File: config.mk
export PLATFORM = asap7
export DESIGN_NAME = conv_wb_addr
export DESIGN_NICKNAME = d
export VERILOG_FILES = /design/src/rtl/conv_pkg.sv /design/src/rtl/conv_wb_fifo.sv /design/src/rtl/conv_wb_addr.sv
export SDC_FILE = /design/constraint.sdc
export NUM_CORES = 1
export LEC_CHECK = 0
export BUFFER_PORTS_ARGS = -buffer_cell BUFx2_ASAP7_75t_R
export CORE_ASPECT_RATIO = 1.25
export CORE_MARGIN = 1
export CORE_UTILIZATION = 43
export CORNER = WC
export CTS_CLUSTER_SIZE = 16
export DETAILED_ROUTE_END_ITERATION = 8
export PLACE_DENSITY = 0.65
export REMOVE_ABC_BUFFERS = 1
export SYNTH_ARGS = -nofsm -noshare
export SYNTH_HDL_FRONTEND = slang
export SYNTH_SLANG_ARGS = --single-unit
File: constraint.sdc
# times in ps, capacitances in fF
create_clock -name clk -period 1460 [get_ports clk]
set_clock_uncertainty 15 [all_clocks]
set_input_delay 219 -clock clk [delete_from_list [all_inputs] [get_ports clk]]
set_output_delay 219 -clock clk [all_outputs]
set_load 2 [all_outputs]
File: src/rtl/conv_pkg.sv
// rtl/conv_pkg.sv - shared types and constants for the convolution write-back path
package conv_pkg;

  // Write-back sequencer states
  typedef enum logic [1:0] {
    IDLE  = 2'd0,
    RUN   = 2'd1,
    FLUSH = 2'd2,
    DONE  = 2'd3
  } wb_state_t;

  // Depth of the write-back queue between the result stream and the memory port
  localparam int WB_QDEPTH = 2;

  // Default field widths; users with other widths build their own entry type
  localparam int WB_ADDR_W = 18;
  localparam int WB_DATA_W = 16;

  // One pending memory write
  typedef struct packed {
    logic [WB_ADDR_W-1:0] addr;
    logic [WB_DATA_W-1:0] data;
    logic                 row_end;
  } wb_entry_t;

endpackage

File: src/rtl/conv_wb_fifo.sv
// rtl/conv_wb_fifo.sv - two-entry write-back queue with registered head
module conv_wb_fifo
  import conv_pkg::*;
#(
  parameter type entry_t = wb_entry_t
) (
  input  logic       clk,
  input  logic       rst_n,
  input  logic       push,
  input  entry_t     push_data,
  input  logic       pop,
  output logic       full,
  output logic       empty,
  output logic [1:0] count,
  output entry_t     head
);

  entry_t     mem [WB_QDEPTH];
  logic       rd_ptr;
  logic       wr_ptr;
  logic       do_push;
  logic       do_pop;

  // A push into a full queue is only taken when the head leaves in the same cycle
  assign do_pop  = pop && (count != 2'd0);
  assign do_push = push && ((count != 2'd2) || do_pop);

  assign full  = (count == 2'd2);
  assign empty = (count == 2'd0);
  assign head  = mem[rd_ptr];

  // Storage, pointers and occupancy; storage is cleared so the head reads zero after reset
  always_ff @(posedge clk or negedge rst_n) begin
    if (!rst_n) begin
      mem[0] <= '0;
      mem[1] <= '0;
      rd_ptr <= 1'b0;
      wr_ptr <= 1'b0;
      count  <= 2'd0;
    end else begin
      if (do_push) begin
        mem[wr_ptr] <= push_data;
        wr_ptr      <= ~wr_ptr;
      end
      if (do_pop) begin
        rd_ptr <= ~rd_ptr;
      end
      case ({do_push, do_pop})
        2'b10:   count <= count + 2'd1;
        2'b01:   count <= count - 2'd1;
        default: count <= count;
      endcase
    end
  end

endmodule

File: src/rtl/conv_wb_addr.sv
// rtl/conv_wb_addr.sv - output feature map write-back address generator
module conv_wb_addr
  import conv_pkg::*;
#(
  parameter int ADDR_WIDTH = 18,
  parameter int DATA_WIDTH = 16,
  parameter int K_PARAMS   = 16
) (
  input  logic                  clk,
  input  logic                  rst_n,
  input  logic                  i_start,
  input  logic [ADDR_WIDTH-1:0] i_base_addr,
  input  logic [K_PARAMS-1:0]   i_out_w,
  input  logic [K_PARAMS-1:0]   i_out_h,
  input  logic                  i_res_valid,
  input  logic [DATA_WIDTH-1:0] i_res_data,
  output logic                  o_res_ready,
  input  logic                  i_mem_ready,
  output logic                  o_we,
  output logic [ADDR_WIDTH-1:0] o_waddr,
  output logic [DATA_WIDTH-1:0] o_wdata,
  output logic                  o_row_end,
  output logic                  o_busy,
  output logic                  o_done
);

  localparam int AW = ADDR_WIDTH;
  localparam int DW = DATA_WIDTH;
  localparam int KW = K_PARAMS;

  // Entry type sized to this instance's widths
  typedef struct packed {
    logic [AW-1:0] addr;
    logic [DW-1:0] data;
    logic          row_end;
  } wb_entry_p_t;

  wb_state_t   state;
  wb_state_t   state_nxt;
  logic [KW-1:0] w_q;
  logic [KW-1:0] h_q;
  logic [KW-1:0] col;
  logic [KW-1:0] row;
  logic [AW-1:0] ptr;

  logic        q_full;
  logic        q_empty;
  logic [1:0]  q_count;
  wb_entry_p_t q_head;
  wb_entry_p_t q_in;
  logic        q_pop;

  logic        start_ok;
  logic        start_zero;
  logic        accept;
  logic        col_last;
  logic        px_last;
  logic        drained;

  assign start_ok   = (state == IDLE) && i_start && (i_out_w != '0) && (i_out_h != '0);
  assign start_zero = (state == IDLE) && i_start && ((i_out_w == '0) || (i_out_h == '0));

  assign o_res_ready = (state == RUN) && !q_full;
  assign accept      = i_res_valid && o_res_ready;

  assign col_last = (col == w_q - KW'(1));
  assign px_last  = col_last && (row == h_q - KW'(1));

  assign q_in.addr    = ptr;
  assign q_in.data    = i_res_data;
  assign q_in.row_end = col_last;

  assign q_pop = o_we && i_mem_ready;

  // The queue is empty now, or its last entry leaves this cycle
  assign drained = q_empty || ((q_count == 2'd1) && q_pop);

  conv_wb_fifo #(
    .entry_t (wb_entry_p_t)
  ) u_fifo (
    .clk       (clk),
    .rst_n     (rst_n),
    .push      (accept),
    .push_data (q_in),
    .pop       (q_pop),
    .full      (q_full),
    .empty     (q_empty),
    .count     (q_count),
    .head      (q_head)
  );

  assign o_we      = !q_empty;
  assign o_waddr   = q_head.addr;
  assign o_wdata   = q_head.data;
  assign o_row_end = o_we && q_head.row_end;
  assign o_busy    = (state != IDLE);
  assign o_done    = (state == DONE);

  // State register
  always_ff @(posedge clk or negedge rst_n) begin
    if (!rst_n) begin
      state <= IDLE;
    end else begin
      state <= state_nxt;
    end
  end

  // Next-state decode
  always_comb begin
    state_nxt = state;
    case (state)
      IDLE: begin
        if (start_ok) begin
          state_nxt = RUN;
        end else if (start_zero) begin
          state_nxt = DONE;
        end
      end
      RUN: begin
        if (accept && px_last) begin
          state_nxt = FLUSH;
        end
      end
      FLUSH: begin
        if (drained) begin
          state_nxt = DONE;
        end
      end
      DONE: begin
        state_nxt = IDLE;
      end
      default: begin
        state_nxt = IDLE;
      end
    endcase
  end

  // Frame dimensions, raster position and output address pointer
  always_ff @(posedge clk or negedge rst_n) begin
    if (!rst_n) begin
      w_q <= '0;
      h_q <= '0;
      col <= '0;
      row <= '0;
      ptr <= '0;
    end else if (start_ok) begin
      w_q <= i_out_w;
      h_q <= i_out_h;
      col <= '0;
      row <= '0;
      ptr <= i_base_addr;
    end else if (accept) begin
      ptr <= ptr + AW'(1);
      if (col_last) begin
        col <= '0;
        row <= row + KW'(1);
      end else begin
        col <= col + KW'(1);
      end
    end
  end

endmodule

# Word-level counts from Yosys, hierarchy flattened
# Cells that the tools add are included.
# word_totals
register_bits	158
output_inout_bits	39
wordCells	94
# classes
n_addsub	7
n_lt_le_gt_ge	3
n_eq_ne	13
mux	20
bitwise_logic	4
n_reduce_logical	32
# op_table
operator	count
$mux 35	4
$mux 16	6
$bwmux 70	1
$mux 18	2
$demux 35 s1	1
$add 16x1->16 const B	2
$eq 16x16->1	2
$logic_not 16->1	2
$reduce_bool 16->1	2
$sub 16x1->16 const B	2
$add 18x1->18 const B	1
$logic_and 1x1->1	14
$reduce_bool 2->1	5
$eq 2x2->1 const B	4
$mux 2	4
$pmux 2 s4	1
$eq 2x1->1 const B	3
$ge 2x2->1 const B	2
$logic_not 2->1	2
$ne 2x2->1 const B	2
$not 1->2	2
$pmux 2 s2	1
$logic_or 1x1->1	3
$ne 3x3->1 const B	1
8 further kinds	10

# Logic depth before layout (Yosys ltp)
# Gate-level depths: netlist (run 1).
# logic_depth
ltp_word	8
mapped_depth	10
depth_no_buf	8

# Hierarchy
# Synthesis (run 1) repeated with hierarchy kept, for this count alone.
# unflattened
hier_cells	1028
hier_area_um2	142.899
# modules_own_cells
module	n_inst	cells_per_inst	area_each_um2
conv_wb_addr	1	652	87.582
conv_wb_fifo	1	376	55.317

# Least setup slack after synthesis (run 1)
# Ideal clock, no wire load.
# synth_path
path_type	input port to flip-flop
startpoint	input port i_out_w[5]
endpoint	register row[12]
arrival_ps	633.6
t_required_ps	1411.1
path_slack_ps	777.5
stages	8
cell_sequence	OR4x1 > OR5x1 > OR3x1 > AND5x2 > BUFx2 > OA211x2 > XNOR2x2 > AND2x2
# synth_between
elab_chain_cells	5
elab_cells_between_ends	7
cone_classes	mux: 1; reduce/logical: 6
# synth_lines
element	line_no	text
start: declaration	conv_wb_addr.sv:13	input logic [K_PARAMS-1:0] i_out_w,
$reduce_bool 16->1 *	conv_wb_addr.sv:60	assign start_ok = (state == IDLE) && i_start && (i_out_w != '0) && (i_out_h != '0);
$logic_and 1x1->1 * (2 in series)	conv_wb_addr.sv:60	
$reduce_bool 2->1 (no source line)	-	
$reduce_and 2->1 (no source line)	-	
end signal: assignment	conv_wb_addr.sv:156	row <= row + KW'(1);
end: declaration	conv_wb_addr.sv:43	logic [KW-1:0] row;
# Mark *: on every way between the ends. The rest lies on a longest branch, timed or not.
# A chain may end at the register's enable or synchronous reset.

# Worst setup path in the final report (run 1)
# layout_path
startpoint	register u_fifo.rd_ptr
endpoint	output port o_waddr[15]
# layout_between
elab_chain_cells	4
# layout_lines
element	line_no	text
start: declaration	conv_wb_fifo.sv:19	logic rd_ptr;
start signal: assignment	conv_wb_fifo.sv:46	rd_ptr <= ~rd_ptr;
$not 1->2 (not written as such)	conv_wb_fifo.sv:30	assign head = mem[rd_ptr];
$mux 35 (not written as such) (3 in series)	conv_wb_fifo.sv:30	
end: declaration	conv_wb_addr.sv:20	output logic [ADDR_WIDTH-1:0] o_waddr,
# Every way passes these cells. The select of a mux whose other input is x is not followed.

==> out/qor.txt, run 1 <==
fin crit period - 792 ps
share of layout cells above drive strength 1 - 31.8%
via count - 8860
Worst EP required - 1226 ps
area share of xor/xnor cells in the synthesized design - 6.79%
CTS Buffer Depth - 2
clk root buf - BUFx4
RSZ-0062 raised after global routing - false
total track usage - 8.06%
Die H - 21.6 um
CTS tree - done
top-area cell type share of the netlist area - 45.2%
FFs w/ async S/R, synth - 100%
Hold Path Class - reg -> reg
Tot Pwr - 0.000387 W
Bufs and invs on worst path - 2
Post-CTS Setup Inserts - 0
Worst setup EP type - primary output
FMAX - 1260 MHz
max-slew violations - 0
die area - 383 sq um
grt total ovfl - 0
max-cap viol count - 0
area of the multi-input gates - 64.6 sq um
Rel. slew slack - 16.4%
CP startpoint kind - flip-flop
simple-gate portion of the synthesized area - 23.5%
Data arrival, critical path - 558 ps
synthesized cell area - 133 sq um
initial DRC count - 192
I/O pin count - 110
R2R cell count - 8
Clock Latency Late Sink - 127 ps
Num CTS Buffers - 17
sequential fraction of the synthesis area - 45.2%
fin crit share - 54.3%
setup_tns - 0 ps
Final WS setup - 668 ps
Via density - 6.74
r2r startpoint - w_q[2]
Tightest Pin Transition - 268 ps
global-route wire length before repair - 4.05 mm
ant diodes - 0
Clk pin slew, worst setup/hold paths - 24 ps
Synth area leader - DFFASRHQNx1
Yosys reg bits - 158
run status - complete, no violations
I/O Buffers - 109
total area of sequential cells - 59.9 sq um
Synth area leaders - DFFASRHQNx1 (45%), AO21x1 (7.5%), OA21x2 (5.0%)
post-route ant nets - 0
Worst Hold End - u_fifo.mem[55]
Pre-antenna DRT Iters - 4
pwr/cell area - 2540 nW/um^2
Post-CTS Hold Buffers - 0
vias in the first global route - 8175
clock sinks - 158
DRT Wirelength - 2.51 mm
Post-DP HPWL - 1.81 mm
cells along the critical path - BUFx5, NAND2x1, OA21x2, BUFx2
peak supply drop - 1.27 mV
H-tree depth - 4
# DRC - 0
main combinational cell family by area after synthesis - simple AND/OR/NAND/NOR gates
worst-path fanout max - 59
Hold Path Cell Cnt - 1
PostCTS Resize Cnt - 0
Setup WS pre-CTS - 650 ps
most common flop cell mapped by yosys - DFFASRHQNx1
largest stage delay on the critical path - 160 ps
core area - 304 sq um
RePlAce Congestion - 0.546
Placement Rows - 72
delay-heaviest family, CP - flip-flops
Adder-Cell Fraction of Synth Area - 0%
Setup-failing EPs final - 0
hold violation total from the final report - 0
post-synthesis compound-gate area fraction - 18.4%
Synth Area per Inst - 0.143 sq um
critical path class - reg -> out
commonest cells after routing, fill and taps aside - DFFASRHQNx1 (158), TIEHIx1 (158), BUFx2 (115), AO21x1 (113), INVx1 (77)
# nets final - 1230
Die Wd - 17.7 um
Crit-path slowest cell - DFFASRHQNx1
worst r2r dst - row[7]
initial core utilization - 43.5%
hold_sp - u_fifo.mem[55]
Filler Cell Count - 1612
synthesized instance count - 926
drt wl/cell - 1.91 um
area grow syn2layout - 15.2%
synth warn - 1
Pleak - 1590 nW
largest net degree at the start of global routing - 94
R2R setup slack - 767 ps
library cells used by synthesis - 33
[routing by layer]
metal	vias to the layer above	wire, um	GRT usage [%]
M7	-	0	0
M6	0	0	0
M5	0	41	1.68
M4	45	195	2.31
M3	396	1290	16.9
M2	4997	977	18.4
M1	3422	-	-
[cells in the mapped netlist (13+ instances only)]
library cell / count
XNOR2x2: 31
XOR2x2: 24
AND3x1: 31
AND2x2: 68
NOR2x1: 61
OAI21x1: 21
INVx1: 77
BUFx2: 56
OR3x1: 33
OA211x2: 13
OA21x2: 65
NAND2x1: 66
OR4x1: 17
DFFASRHQNx1: 158
AOI21x1: 19
AND4x1: 20
OR2x2: 14
AO21x1: 113
[sequential cells by signal (all words and copies together), names as in the netlist]
signal,flops
u_fifo.rd_ptr,1
row,16
w_q,16
col,16
u_fifo.wr_ptr,1
u_fifo.mem,70
u_fifo.count,2
h_q,16
state,2
ptr,18
[cell families (layout without fill, tap and decap cells)]
| group | count (synthesis) | count (layout) |
|---|---|---|
| AND/OR/NAND/NOR | 330 | 330 |
| AO/OA/AOI/OAI | 243 | 243 |
| XOR/XNOR | 56 | 56 |
| buffers and inverters | 138 | 225 |
| other | 1 | 158 |
| flip-flops | 158 | 158 |
[worst max path at each step]
stage                  startpoint           to  slack (ps)  cells past startpoint
finish              u_fifo.rd_ptr  o_waddr[15]         668                      4
global route        u_fifo.rd_ptr  o_waddr[13]         645                      4
CTS                 u_fifo.rd_ptr    o_row_end         668                      4
detailed placement     i_out_w[5]       col[3]         650                      9
global placement       i_out_w[5]       col[3]         652                      9
floorplan              i_out_w[5]      col[15]         506                      8
[report_power, final]
group          internal [W]  total [W]  switching (W)
combinational     0.0000770   0.000148      0.0000703
sequential         0.000128   0.000152      0.0000238
clock             0.0000488  0.0000868      0.0000379
total              0.000254   0.000387       0.000132
[metrics by stage]
step | instance area [sq um] | cells | hold slack (ps) | util (%)
2_1_floorplan | 135 | 1022 | 66.8 | -
3_3_place_gp | 148 | 1284 | 70.1 | 48.5
5_1_grt | 153 | 1314 | 71.3 | 50.1
4_1_cts | 153 | 1314 | 70.4 | 50.1
6_report | 153 | 1314 | 69.6 | 50.1
3_5_place_dp | 148 | 1284 | 70.6 | 48.5
[layout make-up]
class	instances	area share, %
Tie cell	158	4.53
Inverter	77	2.21
Clock buffer	22	2.77
Sequential cell	158	39.2
Timing Repair Buffer	118	5.79
Tap cell	144	2.75
Clock inverter	8	0.439
Multi-Input combinational cell	629	42.3
[worst register-to-register path, stage by stage (launching register included)]
cell and delay, ps:
DFFASRHQNx1 123, AND5x2 97, AND5x2 73, XNOR2x1 37
AND5x2 58, AND5x2 75, NOR2x2 77, OR4x1 79
AOI21x1 20
Note: power is estimated with default switching activity, not from simulation.
==> inputs of run 2 (changes only) <==
Settings changed: ABC_AREA set to 1.
Clock period 1460 ps to 790 ps, I/O delays scaled along.
==> out/qor.txt, run 2 <==
PostCTS Resize Cnt - 0 (unchanged)
Setup-failing EPs final - 0 (unchanged)
NetSw - 0.000464 W (was 0.000132 W)
Num CTS Buffers - 17 (unchanged)
CTS tree - done (unchanged)
Pre-antenna DRT Iters - 6 (was 4)
Post-CTS Setup Inserts - 0 (unchanged)
Crit-path slowest cell - DFFASRHQNx1 (unchanged)
Synth area leader - DFFASRHQNx1 (unchanged)
I/O pin count - 110 (unchanged)
drt wl/cell - 1.89 um (was 1.91 um)
Hold Path Class - in -> reg (was reg -> reg)
DRT Wirelength - 2.77 mm (was 2.51 mm)
Gate power share - 51.6% (was 38.3%)
setup_tns - 0 ps (unchanged)
synthesized cell area - 140 sq um (was 133 sq um)
post-route ant nets - 0 (unchanged)
Pleak - 1490 nW (was 1590 nW)
CTS Buffer Depth - 2 (unchanged)
Rel. slew slack - 24.5% (was 16.4%)
fin crit period - 690 ps
Data arrival, critical path - 766 ps (was 558 ps)
top-count cell post-synth - DFFASRHQNx1 (unchanged)
RSZ-0062 raised after global routing - false (unchanged)
worst-path fanout max - 15 (was 59)
CP startpoint kind - flip-flop (unchanged)
initial DRC count - 176 (was 192)
worst r2r dst - row[5] (was row[7])
hold violation total from the final report - 0 (unchanged)
critical path class - reg -> reg (was reg -> out)
clk root buf - BUFx4 (unchanged)
largest registers - u_fifo.mem (70), ptr (18) (unchanged)
max-slew violations - 0 (unchanged)
clock share of power - 14.4% (was 22.4%)
run status - complete, no violations (unchanged)
R2R cell count - 14 (was 8)
core area - 322 sq um (was 304 sq um)
Tightest Pin Transition - 242 ps (was 268 ps)
Die H - 22.2 um (was 21.6 um)
synth warn - 1 (unchanged)
area grow syn2layout - 17.6% (was 15.2%)
Synth Area per Inst - 0.137 sq um (was 0.143 sq um)
max reg flops - 70 (unchanged)
die area - 403 sq um (was 383 sq um)
ant diodes - 0 (unchanged)
hold_sp - i_base_addr[14] (was u_fifo.mem[55])
clock sinks - 158 (unchanged)
sequential fraction of the synthesis area - 42.7% (was 45.2%)
Final WS setup - 100 ps (was 668 ps)
r2r startpoint - w_q[1] (was w_q[2])
# nets final - 1381 (was 1230)
Placement Rows - 74 (was 72)
H-tree depth - 4 (unchanged)
via count - 9574 (was 8860)
I/O Buffers - 109 (unchanged)
Yosys reg bits - 158 (unchanged)
Worst EP required - 867 ps (was 1226 ps)
Clk pin slew, worst setup/hold paths - 26 ps (was 24 ps)
Worst setup EP type - flip-flop (was primary output)
Worst Hold End - ptr[14] (was u_fifo.mem[55])
FMAX - 1450 MHz
vias in the first global route - 8870 (was 8175)
initial core utilization - 43.6% (was 43.5%)
cells along the critical path - NAND2x2, NOR2x2, NAND2x2, NOR2x1, XOR2x2, NOR2x1, NOR2x1, NAND2x1, NOR2x1, NAND2x2, NAND2x2, BUFx2, NAND3x1, OAI21x1 (was BUFx5, NAND2x1, OA21x2, BUFx2)
Synth area leaders - DFFASRHQNx1 (43%), AO21x1 (9.7%), NOR2x1 (9.5%) (was DFFASRHQNx1 (45%), AO21x1 (7.5%), OA21x2 (5.0%))
commonest cells after routing, fill and taps aside - DFFASRHQNx1 (158), TIEHIx1 (158), AO21x1 (155), NOR2x1 (153), BUFx2 (153) (was DFFASRHQNx1 (158), TIEHIx1 (158), BUFx2 (115), AO21x1 (113), INVx1 (77))
library cells used by synthesis - 30 (was 33)
top-area cell type share of the netlist area - 42.7% (was 45.2%)
total track usage - 8.60% (was 8.06%)
Setup WS pre-CTS - 103 ps (was 650 ps)
Post-Layout Inst Area - 165 sq um (was 153 sq um)
Filler Cell Count - 1741 (was 1612)
Hold Path Cell Cnt - 3 (was 1)
Die Wd - 18.2 um (was 17.7 um)
most common flop cell mapped by yosys - DFFASRHQNx1 (unchanged)
largest stage delay on the critical path - 125 ps (was 160 ps)
Commonest cells post-synth - DFFASRHQNx1 (158), AO21x1 (155), NOR2x1 (153), INVx1 (117), AND3x1 (73) (was DFFASRHQNx1 (158), AO21x1 (113), INVx1 (77), AND2x2 (68), NAND2x1 (66))
grt total ovfl - 0 (unchanged)
global-route wire length before repair - 4.42 mm (was 4.05 mm)
Internal - 0.000675 W (was 0.000254 W)
share of layout cells above drive strength 1 - 23.4% (was 31.8%)
R2R setup slack - 100 ps (was 767 ps)
delay-heaviest family, CP - simple AND/OR/NAND/NOR gates (was flip-flops)
switching share of power - 40.7% (was 34.1%)
Via density - 6.51 (was 6.74)
fin crit share - 87.3%
Bufs and invs on worst path - 1 (was 2)
Flop pwr share - 34.0% (was 39.2%)
peak supply drop - 2.87 mV (was 1.27 mV)
# DRC - 0 (unchanged)
synthesized instance count - 1023 (was 926)
max-cap viol count - 0 (unchanged)
Post-DP HPWL - 1.98 mm (was 1.81 mm)
FFs w/ async S/R, synth - 100% (unchanged)
RePlAce Congestion - 0.552 (was 0.546)
Clock Latency Late Sink - 131 ps (was 127 ps)
largest net degree at the start of global routing - 87 (was 94)
Top reg by flops - u_fifo.mem (unchanged)
Cell Area, Placed - 157 sq um (was 148 sq um)
pwr/cell area - 6910 nW/um^2 (was 2540 nW/um^2)
==> run 2: cell count changes after synthesis, moves of 24 or more <==
cell / change
XOR2x2: +26
NOR2x1: +92
OA21x2: -50
AND3x1: +42
INVx1: +40
NAND3x1: +24
AO21x1: +42
AND2x2: -42
==> run 2: repair_timing <==
action	4_1_cts	5_1_grt
endpoints found under the setup margin	0	0
hold buffers	7	32
endpoints found under the hold margin	16	32
==> run 2: final cells by class <==
cell class | instances | area [sq um] | share of cell area, %
repair buffers | 161 | 12.1 | 7.36
multi-input cells | 696 | 71.2 | 43.2
clock buffers | 19 | 3.75 | 2.27
flip-flops and latches | 158 | 59.9 | 36.3
clock inverters | 13 | 1.50 | 0.910
tie cells | 158 | 6.91 | 4.19
inverters | 118 | 5.25 | 3.18
well taps | 148 | 4.32 | 2.62
==> run 2: power by group through the flow <==
| stage | clock (W) | combinational [W] | sequential, W |
|---|---|---|---|
| 2_1_floorplan | 0 | 0.000490 | 0.000393 |
| 3_3_place_gp | 0 | 0.000584 | 0.000390 |
| 3_5_place_dp | 0 | 0.000589 | 0.000391 |
| 4_1_cts | 0.000167 | 0.000590 | 0.000388 |
| 5_1_grt | 0.000173 | 0.000622 | 0.000395 |
| 6_report | 0.000165 | 0.000588 | 0.000388 |
==> run 2: worst register-to-register path, stage by stage (launching register included) <==
cell and delay, ps:
DFFASRHQNx1 125, NAND2x2 52, NOR2x2 43, NAND2x2 27
NOR2x1 27, XOR2x2 58, NOR2x1 19, NOR2x1 22
NAND2x1 19, NOR2x1 25, NAND2x2 31, NAND2x2 33
BUFx2 98, NAND3x1 40, OAI21x1 18
==> run 2: metrics by stage <==
| step | total power [W] | std cells | hold WS (ps) | util (%) |
|---|---|---|---|---|
| finish | 0.00114 | 1471 | 6.22 | 51.3 |
| global route | 0.00119 | 1471 | 0.0420 | 51.3 |
| CTS | 0.00115 | 1439 | 0.223 | 50.6 |
| detailed placement | 0.000980 | 1400 | 68.5 | 48.8 |
| global placement | 0.000974 | 1400 | 68.6 | 48.8 |
| floorplan | 0.000883 | 1130 | 64.6 | - |
==> run 2: how the worst max path moves through the flow <==
| stage | slack (ps) | end | startpoint | cells past startpoint |
|---|---|---|---|---|
| finish | 100 | row[5] | w_q[1] | 14 |
| global route | 70 | row[13] | w_q[1] | 14 |
| CTS | 100 | row[9] | w_q[1] | 14 |
| detailed placement | 103 | row[9] | w_q[1] | 14 |
| global placement | 115 | row[12] | w_q[1] | 14 |
| floorplan | -310 | row[12] | state[1] | 9 |
==> run 2: routing by layer <==
layer	up-vias	track usage, %	routed length, um
M3	433	18.1	1450
M6	0	0	0
M1	3736	-	-
M7	-	0	0
M5	0	2.13	62
M4	62	2.24	193
M2	5343	19.5	1070
==> run 2: logic make-up after synthesis <==
group | synth area share, %
buf+inv | 6.52
compound gates | 17.1
xor+xnor | 6.97
simple gates | 26.7
other cells | 0.0312
flops | 42.7
==> inputs of run 3 (changes only) <==
Settings changed: ABC_AREA 1 to 0, CAP_MARGIN set to 20.
==> out/qor.txt, run 3 (synthesis gave the netlist of run 1 again) <==
run status - complete, no violations (unchanged)
largest registers - u_fifo.mem (70), ptr (18) (unchanged)
Pleak - 1620 nW (was 1490 nW)
peak supply drop - 2.39 mV (was 2.87 mV)
area grow syn2layout - 16.8% (was 17.6%)
drt wl/cell - 1.87 um (was 1.89 um)
share of layout cells above drive strength 1 - 33.2% (was 23.4%)
Num CTS Buffers - 17 (unchanged)
Filler Cell Count - 1588 (was 1741)
fin util - 50.9% (was 51.3%)
Clk pin slew, worst setup/hold paths - 25 ps (was 26 ps)
core area - 304 sq um (was 322 sq um)
Pre-antenna DRT Iters - 4 (was 6)
CTS Buffer Depth - 2 (unchanged)
H-tree depth - 4 (unchanged)
Tightest Pin Transition - 261 ps (was 242 ps)
clk root buf - BUFx4 (unchanged)
I/O pin count - 110 (unchanged)
Min Hold Slack - 7.20 ps (was 6.22 ps)
initial core utilization - 43.5% (was 43.6%)
hold violation total from the final report - 0 (unchanged)
fin crit share - 86.2% (was 87.3%)
DRT Wirelength - 2.51 mm (was 2.77 mm)
fin crit period - 681 ps (was 690 ps)
max-cap viol count - 0 (unchanged)
Worst setup EP type - flip-flop (unchanged)
critical path class - reg -> reg (unchanged)
post-route ant nets - 0 (unchanged)
ant diodes - 0 (unchanged)
vias in the first global route - 8038 (was 8870)
crit path launch - w_q[1] (unchanged)
commonest cells after routing, fill and taps aside - DFFASRHQNx1 (158), TIEHIx1 (158), BUFx2 (135), AO21x1 (113), INVx1 (77) (was DFFASRHQNx1 (158), TIEHIx1 (158), AO21x1 (155), NOR2x1 (153), BUFx2 (153))
Die H - 21.6 um (was 22.2 um)
grt total ovfl - 0 (unchanged)
R2R setup slack - 109 ps (was 100 ps)
Rel. slew slack - 18.4% (was 24.5%)
Clock Latency Late Sink - 129 ps (was 131 ps)
Post-DP HPWL - 1.84 mm (was 1.98 mm)
Setup WS pre-CTS - 91.3 ps (was 103 ps)
RePlAce Congestion - 0.551 (was 0.552)
r2r startpoint - w_q[1] (unchanged)
total track usage - 8.04% (was 8.60%)
Hold Path Class - in -> reg (unchanged)
Tot Pwr - 0.000728 W (was 0.00114 W)
Worst EP required - 862 ps (was 867 ps)
Post-CTS Setup Inserts - 0 (unchanged)
die area - 383 sq um (was 403 sq um)
max reg flops - 70 (unchanged)
FMAX - 1470 MHz (was 1450 MHz)
clock sinks - 158 (unchanged)
hold_sp - i_out_h[12] (was i_base_addr[14])
Die Wd - 17.7 um (was 18.2 um)
CTS tree - done (unchanged)
via count - 8803 (was 9574)
largest net degree at the start of global routing - 86 (was 87)
max-slew violations - 0 (unchanged)
Setup-failing EPs final - 0 (unchanged)
global-route wire length before repair - 4.02 mm (was 4.42 mm)
initial DRC count - 158 (was 176)
# nets final - 1252 (was 1381)
dpl cells - 1290 (was 1400)
fin cells - 1338 (was 1471)
I/O Buffers - 109 (unchanged)
CP startpoint kind - flip-flop (unchanged)
Placement Rows - 72 (was 74)
pwr/cell area - 4700 nW/um^2 (was 6910 nW/um^2)
Top reg by flops - u_fifo.mem (unchanged)
Via density - 6.58 (was 6.51)
RSZ-0062 raised after global routing - false (unchanged)
worst-path fanout max - 26 (was 15)
# DRC - 0 (unchanged)
Final WS setup - 109 ps (was 100 ps)
Data arrival, critical path - 753 ps (was 766 ps)
-- run 3: cell count changes in the layout (fill, tap and decap cells not counted), moves of 20 or more --
cell     change
XOR2x2      -26
XNOR2x2     +20
AND3x1      -42
OR3x1       +20
AO21x1      -42
OA21x2      +50
INVx1       -37
NOR2x1      -92
NAND3x1     -24
AND2x2      +42
-- run 3: where the power goes --
group	total [W]	leakage, nW	switching, W	internal, W
clock	0.000170	106	0.0000701	0.000100
combinational	0.000277	1110	0.000131	0.000144
sequential	0.000281	411	0.0000443	0.000236
-- run 3: timing repair --
| item | CTS | global route |
|---|---|---|
| hold buffers | 0 | 16 |
| endpoints found under the hold margin | 0 | 17 |
| resized for setup | 0 | 0 |
-- run 3: worst paths after layout --
kind                            depth (start not counted)             end
max in group asynchronous                               3          row[4]
min in group asynchronous                               2   u_fifo.mem[2]
worst min-delay path                                    2         h_q[12]
worst max-delay path                                    8          row[7]
worst max register to register                          8          row[7]
worst min register to register                          1  u_fifo.mem[61]
-- run 3: critical path, stage by stage, from the launching register on --
cell and delay (ps):
DFFASRHQNx1 123, AND5x2 93, AND5x2 71, XNOR2x1 38, AND5x2 58, AND5x2 73, NOR2x2 71, OR4x1 76
AOI21x1 20
-- run 3: final cells by class --
cell class,count,area [sq um],share of cell area (%)
Clock buffer,26,4.81,3.11
Timing Repair Buffer,140,10.6,6.82
Sequential cell,158,59.9,38.7
Tie cell,158,6.91,4.46
Tap cell,144,4.20,2.71
Inverter,77,3.37,2.18
Clock inverter,6,0.510,0.330
Multi-Input combinational cell,629,64.6,41.7
-- run 3: through the flow --
step                      cell area, sq um  setup TNS (ps)
after global routing                   155               0
after CTS                              154               0
after floorplan                        135            -221
after global placement                 148               0
final                                  155               0
after detailed placement               148               0
-- run 3: layer usage --
metal | vias to the layer above | share of wire (%) | global-route usage, % | wire length (um)
M1 | 3467 | - | - | -
M6 | 0 | 0 | 0 | 0
M2 | 4937 | 40 | 18.3 | 1010
M4 | 50 | 7.0 | 2.28 | 175
M7 | - | 0 | 0 | 0
M5 | 0 | 1.8 | 1.83 | 45
M3 | 349 | 51 | 16.8 | 1280
